--- config.mk ---
export PLATFORM = ihp-sg13g2
export DESIGN_NAME = verinject_divergence_tracker_flat
export DESIGN_NICKNAME = d
export VERILOG_FILES = /design/src/rtl/verinject_divergence_tracker_if.sv /design/src/rtl/verinject_divergence_tracker.sv /design/src/flat_wrapper.sv
export SDC_FILE = /design/constraint.sdc
export NUM_CORES = 1
export LEC_CHECK = 0
export BUFFER_PORTS_ARGS = -buffer_cell sg13g2_buf_2
export CAP_MARGIN = 20
export CORE_UTILIZATION = 57
export DETAILED_ROUTE_END_ITERATION = 10
export GPL_ROUTABILITY_DRIVEN = 0
export GPL_TIMING_DRIVEN = 0
export PLACE_DENSITY = 0.85
export SLEW_MARGIN = 10
export SYNTH_ARGS = -nofsm -noshare
export SYNTH_HDL_FRONTEND = slang
export SYNTH_SLANG_ARGS = --single-unit
--- constraint.sdc ---
create_clock -name clock -period 2.2 [get_ports clock]
set_input_delay 0.33 -clock clock [delete_from_list [all_inputs] [get_ports clock]]
set_output_delay 0.33 -clock clock [all_outputs]
set_load 0.05 [all_outputs]
--- src/rtl/verinject_divergence_tracker_if.sv ---
// Sample/result bus between the golden/injected pair plus monitor and the
// divergence tracker.
interface verinject_divergence_tracker_if #(
  parameter int unsigned WIDTH      = 40,
  parameter int unsigned CYCLE_BITS = 48
);
  logic                  inject_pulse;
  logic [CYCLE_BITS-1:0] cycle_number;
  logic                  sample_valid;
  logic [WIDTH-1:0]      golden;
  logic [WIDTH-1:0]      faulty;
  logic                  busy;
  logic                  result_valid;
  logic [1:0]            result_class;
  logic [CYCLE_BITS-1:0] first_cycle;
  logic [WIDTH-1:0]      first_xor;
  logic [15:0]           mismatch_count;
  logic [15:0]           masked_total;
  logic [15:0]           recovered_total;
  logic [15:0]           persistent_total;
  logic [7:0]            dropped_total;

  modport master (
    output inject_pulse, cycle_number, sample_valid, golden, faulty,
    input  busy, result_valid, result_class, first_cycle, first_xor,
           mismatch_count, masked_total, recovered_total, persistent_total,
           dropped_total
  );

  modport slave (
    input  inject_pulse, cycle_number, sample_valid, golden, faulty,
    output busy, result_valid, result_class, first_cycle, first_xor,
           mismatch_count, masked_total, recovered_total, persistent_total,
           dropped_total
  );
endinterface

--- src/rtl/verinject_divergence_tracker.sv ---
// Classifies each injection as masked/recovered/persistent over a window of
// valid golden/faulty samples and keeps saturating campaign totals.
module verinject_divergence_tracker #(
  parameter int unsigned WIDTH      = 40,
  parameter int unsigned CYCLE_BITS = 48,
  parameter int unsigned WINDOW     = 64
) (
  input logic                          clock,
  input logic                          reset,
  verinject_divergence_tracker_if.slave bus
);

  typedef enum logic [1:0] {
    IDLE    = 2'd0,
    OBSERVE = 2'd1,
    REPORT  = 2'd2
  } state_t;

  state_t                state, state_next;
  logic [15:0]           window_cnt;
  logic [15:0]           mismatch_count;
  logic [CYCLE_BITS-1:0] first_cycle;
  logic [WIDTH-1:0]      first_xor;
  logic [1:0]            result_class;
  logic [15:0]           masked_total, recovered_total, persistent_total;
  logic [7:0]            dropped_total;

  logic       accept, sample, last_sample, mismatch;
  logic [15:0] count_inc;
  logic [1:0] class_next;

  always_comb begin
    state_next  = state;
    accept      = 1'b0;
    sample      = 1'b0;
    last_sample = 1'b0;
    unique case (state)
      IDLE: begin
        if (bus.inject_pulse) begin
          accept     = 1'b1;
          state_next = OBSERVE;
        end
      end
      OBSERVE: begin
        if (bus.sample_valid) begin
          sample = 1'b1;
          if (window_cnt == 16'd1) begin
            last_sample = 1'b1;
            state_next  = REPORT;
          end
        end
      end
      REPORT:  state_next = IDLE;
      default: state_next = IDLE;
    endcase
  end

  assign mismatch  = (bus.golden != bus.faulty);
  assign count_inc = (mismatch_count == 16'hFFFF) ? mismatch_count : mismatch_count + 16'd1;

  // Class is resolved on the final sample so it is valid throughout REPORT;
  // the final sample itself decides the last-sample-mismatch outcome.
  always_comb begin
    class_next = 2'd1;
    if (mismatch)                   class_next = 2'd2;
    else if (mismatch_count == '0)  class_next = 2'd0;
  end

  always_ff @(posedge clock) begin
    if (reset) begin
      state            <= IDLE;
      window_cnt       <= '0;
      mismatch_count   <= '0;
      first_cycle      <= '0;
      first_xor        <= '0;
      result_class     <= '0;
      masked_total     <= '0;
      recovered_total  <= '0;
      persistent_total <= '0;
      dropped_total    <= '0;
    end else begin
      state <= state_next;
      if (accept) begin
        window_cnt     <= 16'(WINDOW);
        mismatch_count <= '0;
        first_cycle    <= '0;
        first_xor      <= '0;
      end
      if (sample) begin
        window_cnt <= window_cnt - 16'd1;
        // A zero count doubles as the first-seen flag: it saturates, never wraps.
        if (mismatch) begin
          mismatch_count <= count_inc;
          if (mismatch_count == '0) begin
            first_cycle <= bus.cycle_number;
            first_xor   <= bus.golden ^ bus.faulty;
          end
        end
      end
      if (last_sample) begin
        result_class <= class_next;
        unique case (class_next)
          2'd0:    if (masked_total != 16'hFFFF)     masked_total     <= masked_total + 16'd1;
          2'd1:    if (recovered_total != 16'hFFFF)  recovered_total  <= recovered_total + 16'd1;
          default: if (persistent_total != 16'hFFFF) persistent_total <= persistent_total + 16'd1;
        endcase
      end
      if (bus.inject_pulse && (state != IDLE) && (dropped_total != 8'hFF))
        dropped_total <= dropped_total + 8'd1;
    end
  end

  assign bus.busy             = (state != IDLE);
  assign bus.result_valid     = (state == REPORT);
  assign bus.result_class     = result_class;
  assign bus.first_cycle      = first_cycle;
  assign bus.first_xor        = first_xor;
  assign bus.mismatch_count   = mismatch_count;
  assign bus.masked_total     = masked_total;
  assign bus.recovered_total  = recovered_total;
  assign bus.persistent_total = persistent_total;
  assign bus.dropped_total    = dropped_total;

endmodule

--- src/flat_wrapper.sv ---
// flat-port wrapper written by rule: the top's interface ports become plain ports
module verinject_divergence_tracker_flat 
#(
  parameter int unsigned WIDTH      = 40,
  parameter int unsigned CYCLE_BITS = 48,
  parameter int unsigned WINDOW     = 64
)
  (clock, reset, bus_inject_pulse, bus_cycle_number, bus_sample_valid, bus_golden, bus_faulty, bus_busy, bus_result_valid, bus_result_class, bus_first_cycle, bus_first_xor, bus_mismatch_count, bus_masked_total, bus_recovered_total, bus_persistent_total, bus_dropped_total);
  verinject_divergence_tracker_if #(.WIDTH(WIDTH), .CYCLE_BITS(CYCLE_BITS)) bus_i ();
  input logic clock;
  input logic reset;
  input wire logic [$bits(bus_i.inject_pulse)-1:0] bus_inject_pulse;
  input wire logic [$bits(bus_i.cycle_number)-1:0] bus_cycle_number;
  input wire logic [$bits(bus_i.sample_valid)-1:0] bus_sample_valid;
  input wire logic [$bits(bus_i.golden)-1:0] bus_golden;
  input wire logic [$bits(bus_i.faulty)-1:0] bus_faulty;
  output wire logic [$bits(bus_i.busy)-1:0] bus_busy;
  output wire logic [$bits(bus_i.result_valid)-1:0] bus_result_valid;
  output wire logic [$bits(bus_i.result_class)-1:0] bus_result_class;
  output wire logic [$bits(bus_i.first_cycle)-1:0] bus_first_cycle;
  output wire logic [$bits(bus_i.first_xor)-1:0] bus_first_xor;
  output wire logic [$bits(bus_i.mismatch_count)-1:0] bus_mismatch_count;
  output wire logic [$bits(bus_i.masked_total)-1:0] bus_masked_total;
  output wire logic [$bits(bus_i.recovered_total)-1:0] bus_recovered_total;
  output wire logic [$bits(bus_i.persistent_total)-1:0] bus_persistent_total;
  output wire logic [$bits(bus_i.dropped_total)-1:0] bus_dropped_total;
  assign bus_i.inject_pulse = bus_inject_pulse;
  assign bus_i.cycle_number = bus_cycle_number;
  assign bus_i.sample_valid = bus_sample_valid;
  assign bus_i.golden = bus_golden;
  assign bus_i.faulty = bus_faulty;
  assign bus_busy = bus_i.busy;
  assign bus_result_valid = bus_i.result_valid;
  assign bus_result_class = bus_i.result_class;
  assign bus_first_cycle = bus_i.first_cycle;
  assign bus_first_xor = bus_i.first_xor;
  assign bus_mismatch_count = bus_i.mismatch_count;
  assign bus_masked_total = bus_i.masked_total;
  assign bus_recovered_total = bus_i.recovered_total;
  assign bus_persistent_total = bus_i.persistent_total;
  assign bus_dropped_total = bus_i.dropped_total;
  verinject_divergence_tracker #(.WIDTH(WIDTH), .CYCLE_BITS(CYCLE_BITS), .WINDOW(WINDOW)) u_core (.clock(clock), .reset(reset), .bus(bus_i));
endmodule
==> parameters.txt, run 1 <==
Parameter                              Value

Status
  Result of the run ... finished, violations left
  Violations in the final reports ... max-fanout violations

Place
  DPL Wire Length ... 34840 µm
  Post-Place Setup Slack ... -0.3232 ns
  Number of buffer cells added on primary ports ... 294

STA
  Upper clock frequency limit ... 489.3 MHz
  Setup repair after global routing missed its margin ... false
  Post-Route Skew ... roughly 0.0053 ns
  Final critical-path required period ... around 2.0 ns
  Pins over their slew limit ... 0
  Max-fanout violation count ... 1
  Slew at the pin closest to its max-slew limit ... 0.3206 ns
  Final setup vio count ... 0
  Setup WS post-layout ... 0.1562 ns
  Period utilization ... 0.9290
  Final hold viol count ... 0
  Worst hold margin ... 0.1252 ns
  Tightest slew margin relative to the limit ... 0.8721

Pwr
  Leakage power of the design ... 503.7 nW
  Cell-internal power ... between 6 and 7 mW
  Combinational group share of total power ... 0.074
  Maximum resistive drop on vdd ... 16.86 mV
  Sequential power share ... 0.542
  Power density cells ... 370.2 nW/µm²
  Clock power frac ... 0.384
  Fraction of power spent switching nets ... 0.1785
  Total power after layout ... 8.411 mW
  Sw Pwr ... between 1.5 and 2 mW

Floorplan
  Number of well-tap cells placed ... 0
  Vertical extent of the die ... 206.0 µm
  Core box area ... 28340 µm²
  Full die area ... 42450 µm²
  Std cell rows ... 44
  Number of ports placed on the die boundary ... 296
  Width of the die ... 206.0 µm
  Starting density of the core ... 0.5883

GRT
  GRT Total Usage ... 0.1344
  Number of antenna violations at the first check in global routing ... 0
  Metal3 Resource Use GR ... 0.1982
  Busiest layer in global routing ... Metal2
  Global-route track usage on Metal2 ... 0.3504
  Metal4 Resource Use GR ... 0.005859
  Vias in the first global route ... 9126
  Pin count of the biggest net entering global routing ... 17
  GRT Residual Overflow ... 0
  Wire length of the first global-routing pass ... 65230 µm

Clock tree
  Inserted Clock Buffers ... 49
  Clock root cell ... buf_8
  Clock tree from TritonCTS ... done
  Clock latency on the worst-skew pair ... 0.37 ns
  Maximum count of clock buffers along a single path ... 3
  Number of buffers inserted by hold repair at cts ... 0
  Clock tree sinks ... 180
  H-tree Lvls ... 5
  Clock slew at the register clock pins of the worst setup and hold paths ... 0.03 ns

Finish
  Nets ... ~1700
  Count of inserted antenna diode cells ... 0
  Most frequent cells in the layout ... buf_2 (308), dfrbpq_1 (180), tiehi (180), buf_1 (129), nand3_1 (127)
  Proportion of layout cells with a drive suffix above 1 ... 0.2284
  Commonest non-fill, non-tap cell in the layout ... buf_2
  Post-synthesis to final-layout area growth ... 36.29%
  Fill count ... 1169

Logic synthesis
  Flops & latches, synth ... 180
  Mean post-synth cell area ... 16.51 µm²
  Top area cells in the synthesized netlist ... dfrbpq_1 (53%), nand3_1 (6.9%), a21oi_1 (6.9%)
  Part of the Yosys area used for sequential elements ... 0.5289
  Warnings from Yosys ... 1
  Most used DFF post-synth ... dfrbpq_1
  Distinct cells, synth ... 33
  Area share of the largest cell type after synthesis ... 0.5289
  Post-synthesis instance area ... 16670 µm²
  Biggest area consumer among synthesized cells ... dfrbpq_1
  Mapped Cells ... ~1000

Drt
  Final routed DRC violation total ... 0
  Detailed-router iteration count before antenna repair ... 5
  Vias/cell ... 5.687
  Number of vias after detailed routing ... 9161
  Violation count after the first detailed-route iteration ... 681
  Routed wirelength normalized by instance count ... around 27 µm
  Final wirelength ... 43710 µm
  Antenna Nets Post-Route ... 0

Critical path
  Critical path data required time ... 2.43 ns
  Category of the worst setup path capture point ... flop
  Kind of launch point of the worst setup path ... input pin
  Worst setup path category ... in -> reg
  Critical path data arrival time ... 2.27 ns
  Crit Path Max Fanout ... 8

Flow run
  Count of maximum capacitance violations ... 0

Worst hold path
  Type of the worst min-delay path ... in -> reg
layer usage:
| layer | wire, µm | vias to the layer above |
|---|---|---|
| Metal2 | 23640 | 4224 |
| Metal5 | 16 | - |
| Metal3 | 18330 | 273 |
| Metal4 | 1716 | 4 |
| Metal1 | - | 4660 |
sequential cells by signal (all words and copies together) (netlist names), 8 cells and up:
register	cells
u_core.bus.first_xor	40
u_core.bus.mismatch_count	16
u_core.bus.masked_total	16
u_core.bus.recovered_total	16
u_core.bus.first_cycle	48
u_core.window_cnt	16
u_core.bus.dropped_total	8
u_core.bus.persistent_total	16
kinds of logic (layout without fill, tap and decap cells):
kind of cell,Yosys count,in the layout,synth area share
other cells,1,180,0.0004353
simple gates,477,477,0.2570
flops,180,180,0.5289
mux,16,16,0.01741
xor+xnor,72,72,0.06268
compound gates,158,158,0.08662
buf+inv,106,528,0.04690
per-stage QoR:
step	cell area, µm²	std cells	utilization	TNS [ns]
global route	22720	1611	0.8018	0
floorplan	17970	1189	-	0
global placement	20640	1483	0.7282	-0.02453
detailed placement	21100	1546	0.7444	-17.08
CTS	22670	1607	0.7997	0
finish	22720	1611	0.8018	0
worst paths after layout:
path,startpoint,cells after the start,slack [ns],endpoint
min reg2reg,u_core.bus.first_xor[36]$_SDFF_PP0_,2,0.30,u_core.bus.first_xor[36]$_SDFF_PP0_
max reg2reg,u_core.bus.recovered_total[4]$_SDFFE_PP0P_,11,0.18,u_core.bus.recovered_total[13]$_SDFFE_PP0P_
min,bus_cycle_number[15],3,0.13,u_core.bus.first_cycle[15]$_SDFF_PP0_
max,bus_golden[19],12,0.16,u_core.bus.first_xor[37]$_SDFF_PP0_
Yosys cell counts, types with 2 or more instances:
cell type	instances
a21oi_1	126
nand2_1	122
xor2_1	55
mux2_1	16
buf_1	66
nand3_1	127
buf_4	3
dfrbpq_1	180
nand4_1	35
xnor2_1	17
nor2b_1	9
and2_1	20
inv_1	25
and4_1	10
o21ai_1	29
nand2b_1	5
or4_1	5
nor4_1	27
nand3b_1	2
buf_2	11
nor3_2	2
nor2_1	62
or3_1	16
nor3_1	25
or2_1	7
timing repair:
item                                    4_1_cts  5_1_grt
gates resized for setup                       0        3
setup buffers                                 0        4
endpoints found under the setup margin        0       37
layout make-up:
| type | count | area [µm²] | share of cell area |
|---|---|---|---|
| buffer | 81 | 647.7 | 0.02851 |
| sequential | 180 | 8818 | 0.3881 |
| multi-input combinational | 723 | 7073 | 0.3112 |
| timing repair buffer | 361 | 3173 | 0.1397 |
| clock buffer | 49 | 1504 | 0.06619 |
| inverter | 25 | 136.1 | 0.005989 |
| tie | 180 | 1306 | 0.05749 |
| clock inverter | 12 | 65.32 | 0.002874 |
power groups by stage:
| stage | combinational [mW] | clock (mW) | sequential, mW |
|---|---|---|---|
| 2_1_floorplan | 0.254 | 0 | 4.68 |
| 4_1_cts | 0.607 | 3.25 | 4.56 |
| 6_report | 0.620 | 3.23 | 4.56 |
| 5_1_grt | 0.672 | 3.39 | 4.56 |
| 3_5_place_dp | 0.600 | 0 | 4.60 |
| 3_3_place_gp | 0.562 | 0 | 4.59 |
worst max-delay path: stages:
cell and delay, ns:
buf_2 0.06, xor2_1 0.11, nor4_1 0.31, nand4_1 0.26
or3_1 0.21, nand3_1 0.05, buf_2 0.08, buf_1 0.23
buf_1 0.17, buf_1 0.19, nand4_1 0.18, o21ai_1 0.09
Note: power is estimated with default switching activity, not from simulation.
==> run 2, diff against run 1 <==
Settings changed: CORE_UTILIZATION 57 to 58, CTS_BUF_LIST set to sg13g2_buf_2, PLACE_DENSITY 0.85 to 0.86.
==> parameters.txt, run 2 (same netlist as run 1, synthesis figures left out) <==
Parameter                              Value

Status
  Result of the run ... finished, violations left
  Violations in the final reports ... max-fanout violations

STA
  Setup WS post-layout ... 0.1465 ns (-0.009699 ns)
  Setup repair after global routing missed its margin ... false
  Period utilization ... 0.9334 (+0.004409)
  Final hold viol count ... 0 (unchanged)
  Worst hold margin ... 0.07487 ns (-0.05029 ns)
  Max-fanout violation count ... 1 (unchanged)
  Slew at the pin closest to its max-slew limit ... 0.3419 ns (+0.02124 ns)
  Pins over their slew limit ... 0 (unchanged)
  Final setup vio count ... 0 (unchanged)
  Sum Neg Setup Slack ... 0 ns (unchanged)
  Final critical-path required period ... 2.053 ns (+0.009699 ns)
  Post-Route Skew ... 0.04631 ns (+0.04099 ns)
  Upper clock frequency limit ... 487.0 MHz (-0.47%)
  Tightest slew margin relative to the limit ... 0.8637 (-0.008469)

Critical path
  Cell chain of the critical path ... nor3_1 > nor2b_1 > nand4_1 > a21oi_1 > nand3_1 > buf_4 > buf_1 > buf_2 > buf_1 > or3_1 > a21oi_1
  Kind of launch point of the worst setup path ... flop
  Length in cells of the worst reg-to-reg path ... 11 (unchanged)
  Crit path max-delay cell type ... nor3_1
  Critical path's largest stage delay ... 0.26 ns (-0.05 ns)
  Crit Path Max Fanout ... 8 (unchanged)
  Worst setup path category ... reg -> reg
  FF-to-FF setup slack ... 0.15 ns (-0.03 ns)
  Critical R2R Launch ... u_core.window_cnt[6]$_SDFFE_PP0P_
  Category of the worst setup path capture point ... flop
  Endpoint of the most critical register-to-register path ... u_core.bus.recovered_total[13]$_SDFFE_PP0P_
  Critical path data arrival time ... 2.37 ns (+0.10 ns)
  Critical path data required time ... 2.51 ns (+0.08 ns)

Pwr
  Leakage power of the design ... 497.7 nW (-1.2%)
  Total power after layout ... 6.432 mW (-24%)
  Maximum resistive drop on vdd ... 5.901 mV (-65%)
  Power density cells ... 288.5 nW/µm² (-22%)

Drt
  Routed wl Metal4 ... 3412 µm (+99%)
  Vias/cell ... 5.822 (+2.4%)
  Routed wirelength normalized by instance count ... 28.34 µm (+4.5%)
  Wire length on Metal2 ... 24730 µm (+4.6%)
  Detailed-routed wire length on Metal3 ... 18560 µm (+1.2%)
  Final wirelength ... 46740 µm (+6.9%)
  Detailed-router iteration count before antenna repair ... 5 (unchanged)
  Number of vias after detailed routing ... 9600 (+4.8%)
  Antenna Nets Post-Route ... 0 (unchanged)
  Final routed DRC violation total ... 0 (unchanged)
  Violation count after the first detailed-route iteration ... 737 (+8.2%)

Finish
  Proportion of layout cells with a drive suffix above 1 ... 0.2213 (-0.007083)
  Count of inserted antenna diode cells ... 0 (unchanged)
  Fill count ... 1160 (-0.77%)
  Nets ... 1771 (+2.2%)
  Cell area after layout ... 22300 µm² (-1.9%)
  Most frequent cells in the layout ... buf_2 (356), dfrbpq_1 (180), tiehi (180), buf_1 (127), nand3_1 (127)
  Post-route non-filler standard cell count ... 1649 (+2.4%)
  Layout Utilization ... 0.7934 (-0.008405)
  Commonest non-fill, non-tap cell in the layout ... buf_2
  Registers with the highest flip-flop counts ... u_core.bus.first_cycle x48, u_core.bus.first_xor x40
  Largest register FFs ... 48 (unchanged)
  Post-synthesis to final-layout area growth ... 33.72%
  Register with the highest flop count ... u_core.bus.first_cycle

Floorplan
  Full die area ... 41840 µm² (-1.4%)
  Starting density of the core ... 0.5933 (+0.005014)
  Std cell rows ... 44 (unchanged)
  Core box area ... 28100 µm² (-0.85%)
  Width of the die ... 204.5 µm (-0.72%)
  Number of well-tap cells placed ... 0 (unchanged)
  Number of ports placed on the die boundary ... 296 (unchanged)
  Vertical extent of the die ... 204.5 µm (-0.72%)

Clock tree
  Clock latency on the worst-skew pair ... 0.48 ns (+0.11 ns)
  Maximum count of clock buffers along a single path ... 3 (unchanged)
  H-tree Lvls ... 5 (unchanged)
  Clock tree sinks ... 180 (unchanged)
  Clock root cell ... buf_2
  Inserted Clock Buffers ... 49 (unchanged)
  Clock tree from TritonCTS ... done
  Clock slew at the register clock pins of the worst setup and hold paths ... 0.07 ns (+0.04 ns)

Flow run
  Count of maximum capacitance violations ... 0 (unchanged)

Worst hold path
  Worst hold path endpoint ... u_core.bus.first_cycle[1]$_SDFF_PP0_
  Worst Min Path Start ... bus_cycle_number[1]
  Number of instances on the worst hold path ... 3 (unchanged)
  Type of the worst min-delay path ... in -> reg

GRT
  Wire length of the first global-routing pass ... 63970 µm (-1.9%)
  Vias in the first global route ... 9143 (+0.19%)
  GRT Residual Overflow ... 0 (unchanged)
  Number of antenna violations at the first check in global routing ... 0 (unchanged)
  Pin count of the biggest net entering global routing ... 17 (unchanged)
  GRT Total Usage ... 0.1330 (-0.001411)

Place
  Total cell area at the placement stage ... 21100 µm² (unchanged)
  DPL Wire Length ... 35000 µm (+0.46%)
  Cells after DPL ... 1546 (unchanged)
  Post-Place Setup Slack ... -0.2712 ns (+0.05198 ns)
  Number of buffer cells added on primary ports ... 294 (unchanged)
run 2: cell type report:
| type | instances | area (µm²) | area share |
|---|---|---|---|
| buffer | 81 | 647.7 | 0.02905 |
| timing repair buffer | 399 | 3812 | 0.1710 |
| multi-input combinational | 723 | 7065 | 0.3169 |
| sequential | 180 | 8818 | 0.3955 |
| inverter | 25 | 136.1 | 0.006104 |
| tie | 180 | 1306 | 0.05859 |
| clock inverter | 12 | 65.32 | 0.002930 |
| clock buffer | 49 | 444.5 | 0.01994 |
run 2: timing repair:
| action | CTS | global route |
|---|---|---|
| setup endpoints to repair | 0 | 32 |
| endpoints found under the hold margin | 0 | 42 |
| resized for setup | 0 | 2 |
| hold buffers | 0 | 42 |
| setup buffers | 0 | 0 |
run 2: worst max-delay path: cells and delay by family, from the launching register on:
kind	cells	cell delay, ns
and+or+nand+nor	5	0.97
buffers and inverters	4	0.52
DFF	1	0.22
AOI/OAI and AO/OA	2	0.22
run 2: worst max-delay path by stage:
stage	to	cells after the start	from
2_1_floorplan	u_core.bus.masked_total[13]$_SDFFE_PP0P_	10	u_core.bus.mismatch_count[5]$_SDFFE_PP0P_
3_3_place_gp	u_core.bus.first_xor[8]$_SDFF_PP0_	11	bus_golden[33]
3_5_place_dp	u_core.bus.first_xor[8]$_SDFF_PP0_	13	bus_golden[33]
4_1_cts	u_core.bus.first_xor[8]$_SDFF_PP0_	12	u_core.bus.mismatch_count[14]$_SDFFE_PP0P_
5_1_grt	u_core.bus.recovered_total[13]$_SDFFE_PP0P_	11	u_core.window_cnt[1]$_SDFFE_PP0P_
6_report	u_core.bus.recovered_total[13]$_SDFFE_PP0P_	11	u_core.window_cnt[6]$_SDFFE_PP0P_
run 2: routing by layer:
metal	vias to the layer above	part of all wire	GRT usage
Metal4	4	0.073	0.008311
Metal3	471	0.40	0.1988
Metal5	-	0.00075	0
Metal2	4394	0.53	0.3415
Metal1	4731	-	-
run 2: where the power goes:
group | internal [mW] | switching, mW | total, mW
Clock | 0.459 | 0.790 | 1.25
Sequential | 4.48 | 0.0312 | 4.51
Combinational | 0.244 | 0.429 | 0.674
